### config.mk
export PLATFORM = asap7
export DESIGN_NAME = adc_spi_reader
export DESIGN_NICKNAME = d
export VERILOG_FILES = /design/src/rtl/adc_spi_reader_pkg.sv /design/src/rtl/adc_spi_reader_sclk_edge_detect.sv /design/src/rtl/adc_spi_reader.sv
export SDC_FILE = /design/constraint.sdc
export NUM_CORES = 1
export LEC_CHECK = 0
export ABC_AREA = 1
export BUFFER_PORTS_ARGS = -buffer_cell BUFx2_ASAP7_75t_R
export CAP_MARGIN = 20
export CORE_MARGIN = 1
export CORE_UTILIZATION = 35
export CORNER = BC
export DETAILED_ROUTE_END_ITERATION = 12
export GPL_ROUTABILITY_DRIVEN = 0
export PLACE_DENSITY = 0.57
export SLEW_MARGIN = 30
export SYNTH_ARGS = -nofsm -noshare
export SYNTH_HDL_FRONTEND = slang
export SYNTH_HIERARCHICAL = 1
export SYNTH_MINIMUM_KEEP_SIZE = 0
export SYNTH_SLANG_ARGS = --single-unit
### constraint.sdc
# times in ps, capacitances in fF
create_clock -name clknexys -period 230 [get_ports clknexys]
set_input_delay 69 -clock clknexys [delete_from_list [all_inputs] [get_ports clknexys]]
set_output_delay 69 -clock clknexys [all_outputs]
set_load 3 [all_outputs]
### src/rtl/adc_spi_reader_pkg.sv
// Shared definitions for the ADC serial link: receive FSM states and default frame geometry.
// The sample-processing block reuses the frame constants.
package adc_spi_reader_pkg;

  typedef enum logic [2:0] {
    IDLE,
    ARM,
    SHIFT,
    DONE,
    GAP
  } adc_state_t;

  localparam int ADC_FRAME_BITS = 16;
  localparam int ADC_DATA_BITS  = 12;

endpackage

### src/rtl/adc_spi_reader_sclk_edge_detect.sv
// Single-cycle rise/fall strobes for the divided serial clock.
// sclk_in is already synchronous to clknexys, so one register is enough.
module sclk_edge_detect (
  input  logic clknexys,
  input  logic rst,
  input  logic sclk_in,
  output logic rise,
  output logic fall
);

  logic sclk_d;

  always_ff @(posedge clknexys or negedge rst) begin
    if (!rst) begin
      sclk_d <= 1'b0;
    end else begin
      sclk_d <= sclk_in;
    end
  end

  assign rise = sclk_in & ~sclk_d;
  assign fall = ~sclk_in & sclk_d;

endmodule

### src/rtl/adc_spi_reader.sv
// Serial receive engine for the ADC: gates SCLK with chip select, shifts in one frame
// per conversion and presents the low DATA_BITS as a sample with a one-cycle strobe.
module adc_spi_reader
  import adc_spi_reader_pkg::*;
#(
  parameter int FRAME_BITS = ADC_FRAME_BITS,
  parameter int DATA_BITS  = ADC_DATA_BITS,
  parameter int GAP_TICKS  = 2
) (
  input  logic                 clknexys,
  input  logic                 rst,
  input  logic                 sclk_in,
  input  logic                 start,
  input  logic                 sdata,
  output logic                 cs_n,
  output logic                 sclk_out,
  output logic [DATA_BITS-1:0] sample,
  output logic                 sample_valid,
  output logic                 busy
);

  localparam int BIT_W = $clog2(FRAME_BITS);
  localparam int GAP_W = $clog2(GAP_TICKS + 1);

  adc_state_t             state;
  adc_state_t             state_next;
  logic                   rise;
  logic                   fall;
  logic [BIT_W-1:0]       bit_cnt;
  logic [GAP_W-1:0]       gap_cnt;
  logic [FRAME_BITS-1:0]  shreg;
  logic [FRAME_BITS-1:0]  shreg_next;
  logic                   last_bit;
  logic                   gap_end;

  sclk_edge_detect u_edge (
    .clknexys (clknexys),
    .rst      (rst),
    .sclk_in  (sclk_in),
    .rise     (rise),
    .fall     (fall)
  );

  // Leading bits of the frame simply fall off the top of the shift register.
  assign shreg_next = FRAME_BITS'({shreg, sdata});
  assign last_bit   = rise && (bit_cnt == BIT_W'(FRAME_BITS - 1));
  assign gap_end    = fall && (gap_cnt == GAP_W'(GAP_TICKS - 1));
  assign sclk_out   = sclk_in | cs_n;

  always_ff @(posedge clknexys or negedge rst) begin
    if (!rst) begin
      state <= IDLE;
    end else begin
      state <= state_next;
    end
  end

  always_comb begin
    state_next = state;
    unique case (state)
      IDLE:    if (start)    state_next = ARM;
      ARM:     if (fall)     state_next = SHIFT;
      SHIFT:   if (last_bit) state_next = DONE;
      DONE:                  state_next = GAP;
      GAP:     if (gap_end)  state_next = IDLE;
      default:               state_next = IDLE;
    endcase
  end

  // Sample and cs_n are loaded on the last rise so both change in the strobe cycle,
  // which keeps cs_n high before the following SCLK fall even at divide-by-2.
  always_ff @(posedge clknexys or negedge rst) begin
    if (!rst) begin
      cs_n    <= 1'b1;
      bit_cnt <= '0;
      gap_cnt <= '0;
      shreg   <= '0;
      sample  <= '0;
    end else begin
      unique case (state)
        ARM: begin
          if (fall) begin
            cs_n    <= 1'b0;
            bit_cnt <= '0;
          end
        end
        SHIFT: begin
          if (rise) begin
            shreg <= shreg_next;
            if (last_bit) begin
              sample <= shreg_next[DATA_BITS-1:0];
              cs_n   <= 1'b1;
            end else begin
              bit_cnt <= bit_cnt + BIT_W'(1);
            end
          end
        end
        DONE: begin
          gap_cnt <= '0;
        end
        GAP: begin
          if (fall) begin
            gap_cnt <= gap_cnt + GAP_W'(1);
          end
        end
        default: begin
        end
      endcase
    end
  end

  always_comb begin
    sample_valid = (state == DONE);
    busy         = (state != IDLE);
  end

endmodule

==> results of run 1 <==
report_power, final:
group          switching [mW]  internal [mW]
combinational           0.210          0.147
clock                  0.0789         0.0903
sequential             0.0577          0.261
total                   0.346          0.498
worst max-delay path: stages, from the launching register on:
cell	delay, ps
DFFASRHQNx1	52
BUFx3	19
INVx1	6
AND3x2	24
BUFx3	16
cells by family after synthesis:
kind of cell | share of synthesized area (%)
flops | 51.04
simple gates | 25.75
other cells | 0.3464
buf+inv | 7.390
compound gates | 15.47
final cells by class:
| cell class | count | share of cell area (%) |
|---|---|---|
| Sequential cell | 34 | 41.27 |
| Multi-Input combinational cell | 104 | 33.38 |
| Timing Repair Buffer | 29 | 7.423 |
| Tap cell | 62 | 5.789 |
| Tie cell | 34 | 4.762 |
| Inverter | 32 | 4.482 |
| Clock buffer | 7 | 2.661 |
| Clock inverter | 1 | 0.2334 |
per-stage QoR:
step / cells / instance area [um2] / utilization (%)
after floorplan: 209 / 26.65 / -
after global placement: 291 / 29.95 / 42.47
after detailed placement: 291 / 29.95 / 42.47
after CTS: 302 / 31.11 / 44.13
after global routing: 303 / 31.23 / 44.29
final: 303 / 31.23 / 44.29
what timing repair did:
| item | 4_1_cts | 5_1_grt |
|---|---|---|
| setup buffers | 3 | 1 |
| setup endpoints to repair | 2 | 1 |
| resized for setup | 0 | 2 |
sequential cells by signal, summed over array words and instances, names as in the netlist:
register and flops:
bit_cnt 4, cs_n 1, gap_cnt 2, sample 12, shreg 11, state 3
u_edge/sclk_d 1
worst paths after layout:
kind / start / end / cells after the start / slack, ps
worst max-delay path: state[0] / sample_valid / 4 / 5
worst max register to register: state[0] / bit_cnt[3] / 8 / 34
max in group asynchronous: rst / sample[11] / 2 / 137
worst min-delay path: sclk_in / u_edge/sclk_d / 1 / 30
worst min register to register: cs_n / cs_n / 1 / 38
min in group asynchronous: rst / sample[8] / 1 / 35
layout by cell type (no fill, tap or decap):
| cell | instances |
|---|---|
| AND2x2 | 4 |
| AND2x4 | 1 |
| AND3x1 | 3 |
| AND3x2 | 1 |
| AO21x1 | 20 |
| AOI21x1 | 5 |
| AOI22x1 | 1 |
| BUFx12 | 2 |
| BUFx2 | 24 |
| BUFx3 | 9 |
| BUFx6f | 1 |
| DFFASRHQNx1 | 34 |
| INVx1 | 32 |
| INVx3 | 1 |
| NAND2x1 | 19 |
| NAND2x2 | 1 |
| NAND3x1 | 3 |
| NAND3x2 | 1 |
| NOR2x1 | 26 |
| NOR2x2 | 1 |
| NOR3x1 | 3 |
| OA21x2 | 6 |
| OAI21x1 | 7 |
| OR2x2 | 2 |
| TIEHIx1 | 34 |
per-layer routing:
| layer | GRT usage [%] | part of all wire (%) | vias to the layer above |
|---|---|---|---|
| M7 | 0 | 0 | - |
| M6 | 0 | 0 | 0 |
| M5 | 1.377 | 3.6 | 0 |
| M4 | 1.984 | 4.6 | 20 |
| M3 | 9.239 | 49 | 34 |
| M2 | 10.36 | 42 | 880 |
| M1 | - | - | 633 |
==> impl_metrics.yaml, run 1 <==
detailed_routing:
  wl_um: 391
  wl_per_cell_um: 1.290
  initialDrtViolationCount: 15
  num_vias: 1567
  drt_pass1_iterations: 2
  dr_wl_m4_um: 18
  routed-wl-m3_um: 192
  wl_m2_um: 166
  detail-route-antenna-nets: 0
  vias_per_cell: 5.172
  drcViolationCount: 0
timing:
  period_share_pct: 97.66
  maxSlewHeadroom_pct: 77.05
  finClkSkew_ps: 3.803
  worst_slew_pin_slew_ps: 73.44
  fin_hold_ws_ps: 30.31
  fin_setup_tns_ps: 0
  fin_crit_ps: 224.6
  drv_slew: 0
  worst_slack_ps: 5.390
  setup_viol: 0
  hold_viol: 0
  fmax_mhz: 4452
logic_synthesis:
  ys.flop_type: "DFFASRHQNx1"
  ys_seq_elements: 34
  async_flop_share_pct: 100.0
  synth.top_cell.area_share_pct: 51.04
  syn_area_um2: 25.25
  synth_cell_types: 22
  synth_area_per_cell_um2: 0.1427
  synth_most_common_cell: "DFFASRHQNx1"
  synthTopCellsByArea: "DFFASRHQNx1, NOR2x1, AO21x1"
  synth_warnings: 33
  yosysTopAreaCell: "DFFASRHQNx1"
  syn_inst: 177
  synth_common_cells: "DFFASRHQNx1, INVx1, NOR2x1"
  ys_seq_area_share_pct: 51.04
clock_network:
  clock_sinks: 34
  cts_tree: "built"
  path_clk_slew_ps: 25
  cts_max_level: 2
  postCtsHoldBufs: 0
  cts_buffers: 5
  cts_max_path_buffers: 2
  insertion_delay_ps: 38
  clock-root-buffer: "BUFx2"
worst_setup_path:
  critPathMaxFanout: 3
  crit_path_end_kind: "output pin"
  required_ps: 161
  crit_arrival_ps: 156
  crit_type: "flip-flop to output pin"
  startpoint_type: "flip-flop"
global_routing:
  overflow: 0
  grt_pass1_vias: 1544
  grt_max_degree: 23
  grt.total_usage_pct: 4.695
  grt_first_pass_wirelength_um: 676
die:
  start_util_pct: 35.82
  die_y_um: 10.49
  die_area_um2: 110.1
  top_level_ports: 21
  rows: 31
  fp.dieW_um: 10.49
  core_area_um2: 70.51
cells_and_area:
  syn_to_final_growth_pct: 23.67
  diodes: 0
  multi_input_area_um2: 10.42
  nFillCells: 405
  drive_above_1_share_pct: 22.41
  regArea_um2: 12.89
  layout.nets: 245
worst_hold_path:
  min_path_type: "primary input to flip-flop"
place:
  place.port_buffers: 20
  place_ws_ps: 22.98
  hpwlAfterDp_um: 288.2
power:
  ir_worst_vdd_v: 0.004370
  p_total_mw: 0.8440
  powerDensity_mw_per_mm2: 27030
  power_leakage_nw: 14.59
job:
  maxCapViolations: 0
run_status:
  status: "complete, no violations"
No activity file was read; power rests on OpenSTA's default activity.
==> inputs of run 2 (changes only) <==
--- a/config.mk
+++ b/config.mk
@@ -14,6 +14,7 @@
 export DETAILED_ROUTE_END_ITERATION = 12
 export GPL_ROUTABILITY_DRIVEN = 0
 export PLACE_DENSITY = 0.57
+export RECOVER_POWER = 50
 export SLEW_MARGIN = 30
 export SYNTH_ARGS = -nofsm -noshare
 export SYNTH_HDL_FRONTEND = slang
==> impl_metrics.yaml, run 2 (synthesis results as in run 1) <==
cells_and_area:
  layout_common_cells: "DFFASRHQNx1, TIEHIx1, INVx1"
  syn_to_final_growth_pct: 23.50
  layout.nets: 245
  regArea_um2: 12.89
  nFillCells: 408
  final_cells: 303
  diodes: 0
  drive_above_1_share_pct: 22.41
  reg.largest.list: "sample (12), shreg (11), bit_cnt (4)"
  top_register: "sample"
  multi_input_area_um2: 10.42
  largest_register_ffs: 12
worst_setup_path:
  crit_type: "flip-flop to output pin"
  r2r_start: "state[0]"
  critPathMaxFanout: 3
  reg2reg_to: "bit_cnt[3]"
  startpoint_type: "flip-flop"
  required_ps: 161
  crit_path_end_kind: "output pin"
  ff2ff_setup_slack_ps: 30
  crit_arrival_ps: 155
  reg2reg_depth: 8
power:
  ir_worst_vdd_v: 0.004368
  p_total_mw: 0.8410
  power_leakage_nw: 14.52
  powerDensity_mw_per_mm2: 26970
place:
  place_ws_ps: 22.98
  hpwlAfterDp_um: 288.2
  placed_cells: 291
  place.port_buffers: 20
timing:
  setup_viol: 0
  fin_setup_tns_ps: 0
  hold_viol: 0
  fmax_mhz: 4456
  worst_slack_ps: 5.583
  drv_slew: 0
  fin_crit_ps: 224.4
  finClkSkew_ps: 3.803
  worst_slew_pin_slew_ps: 73.01
  maxSlewHeadroom_pct: 77.18
  period_share_pct: 97.57
detailed_routing:
  routed-wl-m3_um: 192
  wl_per_cell_um: 1.290
  initialDrtViolationCount: 15
  drt_pass1_iterations: 2
  vias_per_cell: 5.178
  drcViolationCount: 0
  wl_um: 391
  detail-route-antenna-nets: 0
  num_vias: 1569
  wl_m2_um: 165
  dr_wl_m4_um: 18
die:
  die_y_um: 10.49
  die_area_um2: 110.1
  top_level_ports: 21
  core_area_um2: 70.51
  rows: 31
  start_util_pct: 35.82
  fp.dieW_um: 10.49
clock_network:
  cts_max_level: 2
  path_clk_slew_ps: 25
  cts_buffers: 5
  clock_sinks: 34
  insertion_delay_ps: 38
  cts_tree: "built"
  clock-root-buffer: "BUFx2"
  cts_max_path_buffers: 2
worst_hold_path:
  worstHoldStart: "sclk_in"
  min_to: "u_edge/sclk_d"
  min_delay_path_depth: 1
  min_path_type: "primary input to flip-flop"
global_routing:
  grt_pass1_vias: 1544
  grt.total_usage_pct: 4.695
  grt_max_degree: 23
  grt_first_pass_wirelength_um: 676
  overflow: 0
job:
  maxCapViolations: 0
run_status:
  status: "complete, no violations"
run 2: worst max path at each step:
stage | start | endpoint | slack (ps) | cells past startpoint
floorplan | state[0] | bit_cnt[0] | 36 | 6
global placement | sclk_in | bit_cnt[3] | 24 | 7
detailed placement | sclk_in | bit_cnt[3] | 23 | 7
CTS | state[0] | sample_valid | 2 | 4
global route | state[0] | sample_valid | -1 | 4
finish | state[0] | sample_valid | 6 | 4
run 2: what timing repair did:
item,in CTS,in global routing
setup buffers,3,1
hold buffers,0,0
resized for setup,0,2
endpoints found under the setup margin,2,1
cloned,0,0
run 2: area by class of cell:
class / instances / area share (%)
Clock buffer: 7 / 2.665
Inverter: 32 / 4.488
Tie cell: 34 / 4.769
Sequential cell: 34 / 41.33
Clock inverter: 1 / 0.2338
Tap cell: 62 / 5.797
Multi-Input combinational cell: 104 / 33.43
Timing Repair Buffer: 29 / 7.293
run 2: report_power, final:
part	switching [mW]	internal, mW
clock	0.0789	0.0903
sequential	0.0577	0.261
combinational	0.209	0.144
total	0.346	0.495
run 2: critical path: stages, from the launching register on:
cell and delay [ps]:
DFFASRHQNx1 52, BUFx3 19, INVx1 6, AND3x2 24, BUFx3 16
run 2: stage by stage:
stage          utilization, %  area, um2  hold slack [ps]
6_report                44.23      31.19            30.31
5_1_grt                 44.23      31.19            27.95
4_1_cts                 44.13      31.11            29.53
3_5_place_dp            42.47      29.95            38.31
3_3_place_gp            42.47      29.95            37.75
2_1_floorplan               -      26.65            36.83
run 2: routing by layer:
metal	part of all wire [%]	track usage (%)	vias to the layer above
M7	0	0	-
M6	0	0	0
M5	3.6	1.377	0
M4	4.6	1.984	20
M3	49	9.239	34
M2	42	10.36	882
M1	-	-	633
==> inputs of run 3 (changes only) <==
--- a/config.mk
+++ b/config.mk
@@ -15,6 +15,7 @@
 export GPL_ROUTABILITY_DRIVEN = 0
 export PLACE_DENSITY = 0.57
 export RECOVER_POWER = 50
+export SETUP_SLACK_MARGIN = 50.0
 export SLEW_MARGIN = 30
 export SYNTH_ARGS = -nofsm -noshare
 export SYNTH_HDL_FRONTEND = slang
==> impl_metrics.yaml, run 3 (synthesis results as in run 1) <==
run_status:
  status: "complete, no violations"
place:
  place.port_buffers: 20
  place_area_um2: 29.86
  hpwlAfterDp_um: 290.7
worst_setup_path:
  crit_top_cell: "BUFx3"
  reg2reg_depth: 9
  cpMaxStageDelayCell: "DFFASRHQNx1"
  r2r_start: "state[2]"
  crit_type: "flip-flop to output pin"
  crit_arrival_ps: 144
  critPathMaxFanout: 2
  crit_chain: "BUFx3, NAND2x2, NOR2x1, INVx1, BUFx3"
  reg2reg_to: "bit_cnt[1]"
  crit_path_end_kind: "output pin"
  required_ps: 161
  ff2ff_setup_slack_ps: 41
  critPathMaxStageDelay_ps: 46
  startpoint_type: "flip-flop"
clock_network:
  cts_max_path_buffers: 2
  clock_sinks: 34
  cts_max_level: 2
  path_clk_slew_ps: 23
  clock-root-buffer: "BUFx2"
  cts_tree: "built"
  insertion_delay_ps: 38
  cts_buffers: 5
worst_hold_path:
  worstHoldStart: "sclk_in"
  min_to: "u_edge/sclk_d"
  min_path_type: "primary input to flip-flop"
  min_delay_path_depth: 1
global_routing:
  grt_first_pass_wirelength_um: 728
  grt_max_degree: 22
  overflow: 0
  grt.total_usage_pct: 5.131
  grt_pass1_vias: 1591
detailed_routing:
  wl_um: 444
  detail-route-antenna-nets: 0
  wl_per_cell_um: 1.375
  num_vias: 1710
  drcViolationCount: 0
  initialDrtViolationCount: 26
  vias_per_cell: 5.294
  drt_pass1_iterations: 2
timing:
  worst_slew_pin_slew_ps: 76.12
  fin_setup_tns_ps: 0
  finClkSkew_ps: 2.812
  fin_crit_ps: 212.5
  fmax_mhz: 4705
  maxSlewHeadroom_pct: 76.21
  setup_viol: 0
  rsz0062_at_grt: "true"
  period_share_pct: 92.41
  hold_viol: 0
  drv_slew: 0
cells_and_area:
  regArea_um2: 12.89
  layout.nets: 265
  layout_common_cells: "DFFASRHQNx1, TIEHIx1, INVx1"
  largest_register_ffs: 12
  diodes: 0
  top_register: "sample"
  nFillCells: 384
  drive_above_1_share_pct: 30.27
  stdcell_area_um2: 33.94
  reg.largest.list: "sample (12), shreg (11), bit_cnt (4)"
  syn_to_final_growth_pct: 34.41
  multi_input_area_um2: 10.70
die:
  core_area_um2: 70.51
  die_y_um: 10.49
  start_util_pct: 35.82
  top_level_ports: 21
  rows: 31
  die_area_um2: 110.1
  fp.dieW_um: 10.49
power:
  power_leakage_nw: 18.62
  powerDensity_mw_per_mm2: 26980
  ir_worst_vdd_v: 0.004698
  p_total_mw: 0.9157
job:
  maxCapViolations: 0
[run 3: how the worst max path moves through the flow]
stage	startpoint	to	cells past startpoint
after floorplan	state[0]	bit_cnt[2]	6
after global placement	state[0]	bit_cnt[0]	6
after detailed placement	sclk_in	bit_cnt[1]	7
after CTS	state[2]	busy	5
after global routing	state[2]	busy	5
final	state[2]	busy	5
[run 3: area by class of cell]
cell class,count,area share (%)
multi-input cells,104,31.53
flip-flops and latches,34,37.97
well taps,62,5.326
clock buffers,8,2.491
repair buffers,49,14.09
tie cells,34,4.381
inverters,32,4.210
[run 3: metrics by stage]
stage / instances / hold WS, ps / utilization, % / worst slack, ps
final: 323 / 30.93 / 48.14 / 17.46
after global routing: 323 / 27.96 / 48.14 / 10.80
after CTS: 315 / 30.49 / 46.77 / 17.52
after detailed placement: 290 / 37.97 / 42.35 / 27.82
after global placement: 290 / 38.23 / 42.35 / 28.70
after floorplan: 209 / 36.83 / - / 36.16
[run 3: timing repair]
action | CTS | global route
gates cloned | 3 | 2
hold buffers | 0 | 0
resized for setup | 25 | 20
setup buffers | 14 | 6
setup endpoints to repair | 33 | 44
endpoints found under the hold margin | 0 | 0
pin swaps | 4 | 2
[run 3: layer usage]
layer / wire length [um] / vias to the layer above / track usage [%]
M7: 0 / - / 0
M6: 0 / 0 / 0
M5: 13 / 0 / 1.644
M4: 22 / 17 / 1.800
M3: 220 / 51 / 10.08
M2: 187 / 969 / 11.57
M1: - / 673 / -
[run 3: critical path: cells and delay by family, from the launching register on]
family | cells | cell delay (ps)
flip-flops | 1 | 46
buffers and inverters | 3 | 40
AND/OR/NAND/NOR | 2 | 20
[run 3: power breakdown]
part | total (mW) | leakage [nW] | internal [mW] | switching, mW
Clock | 0.160 | 0.641 | 0.0835 | 0.0765
Sequential | 0.319 | 3.70 | 0.261 | 0.0584
Combinational | 0.436 | 14.3 | 0.201 | 0.235
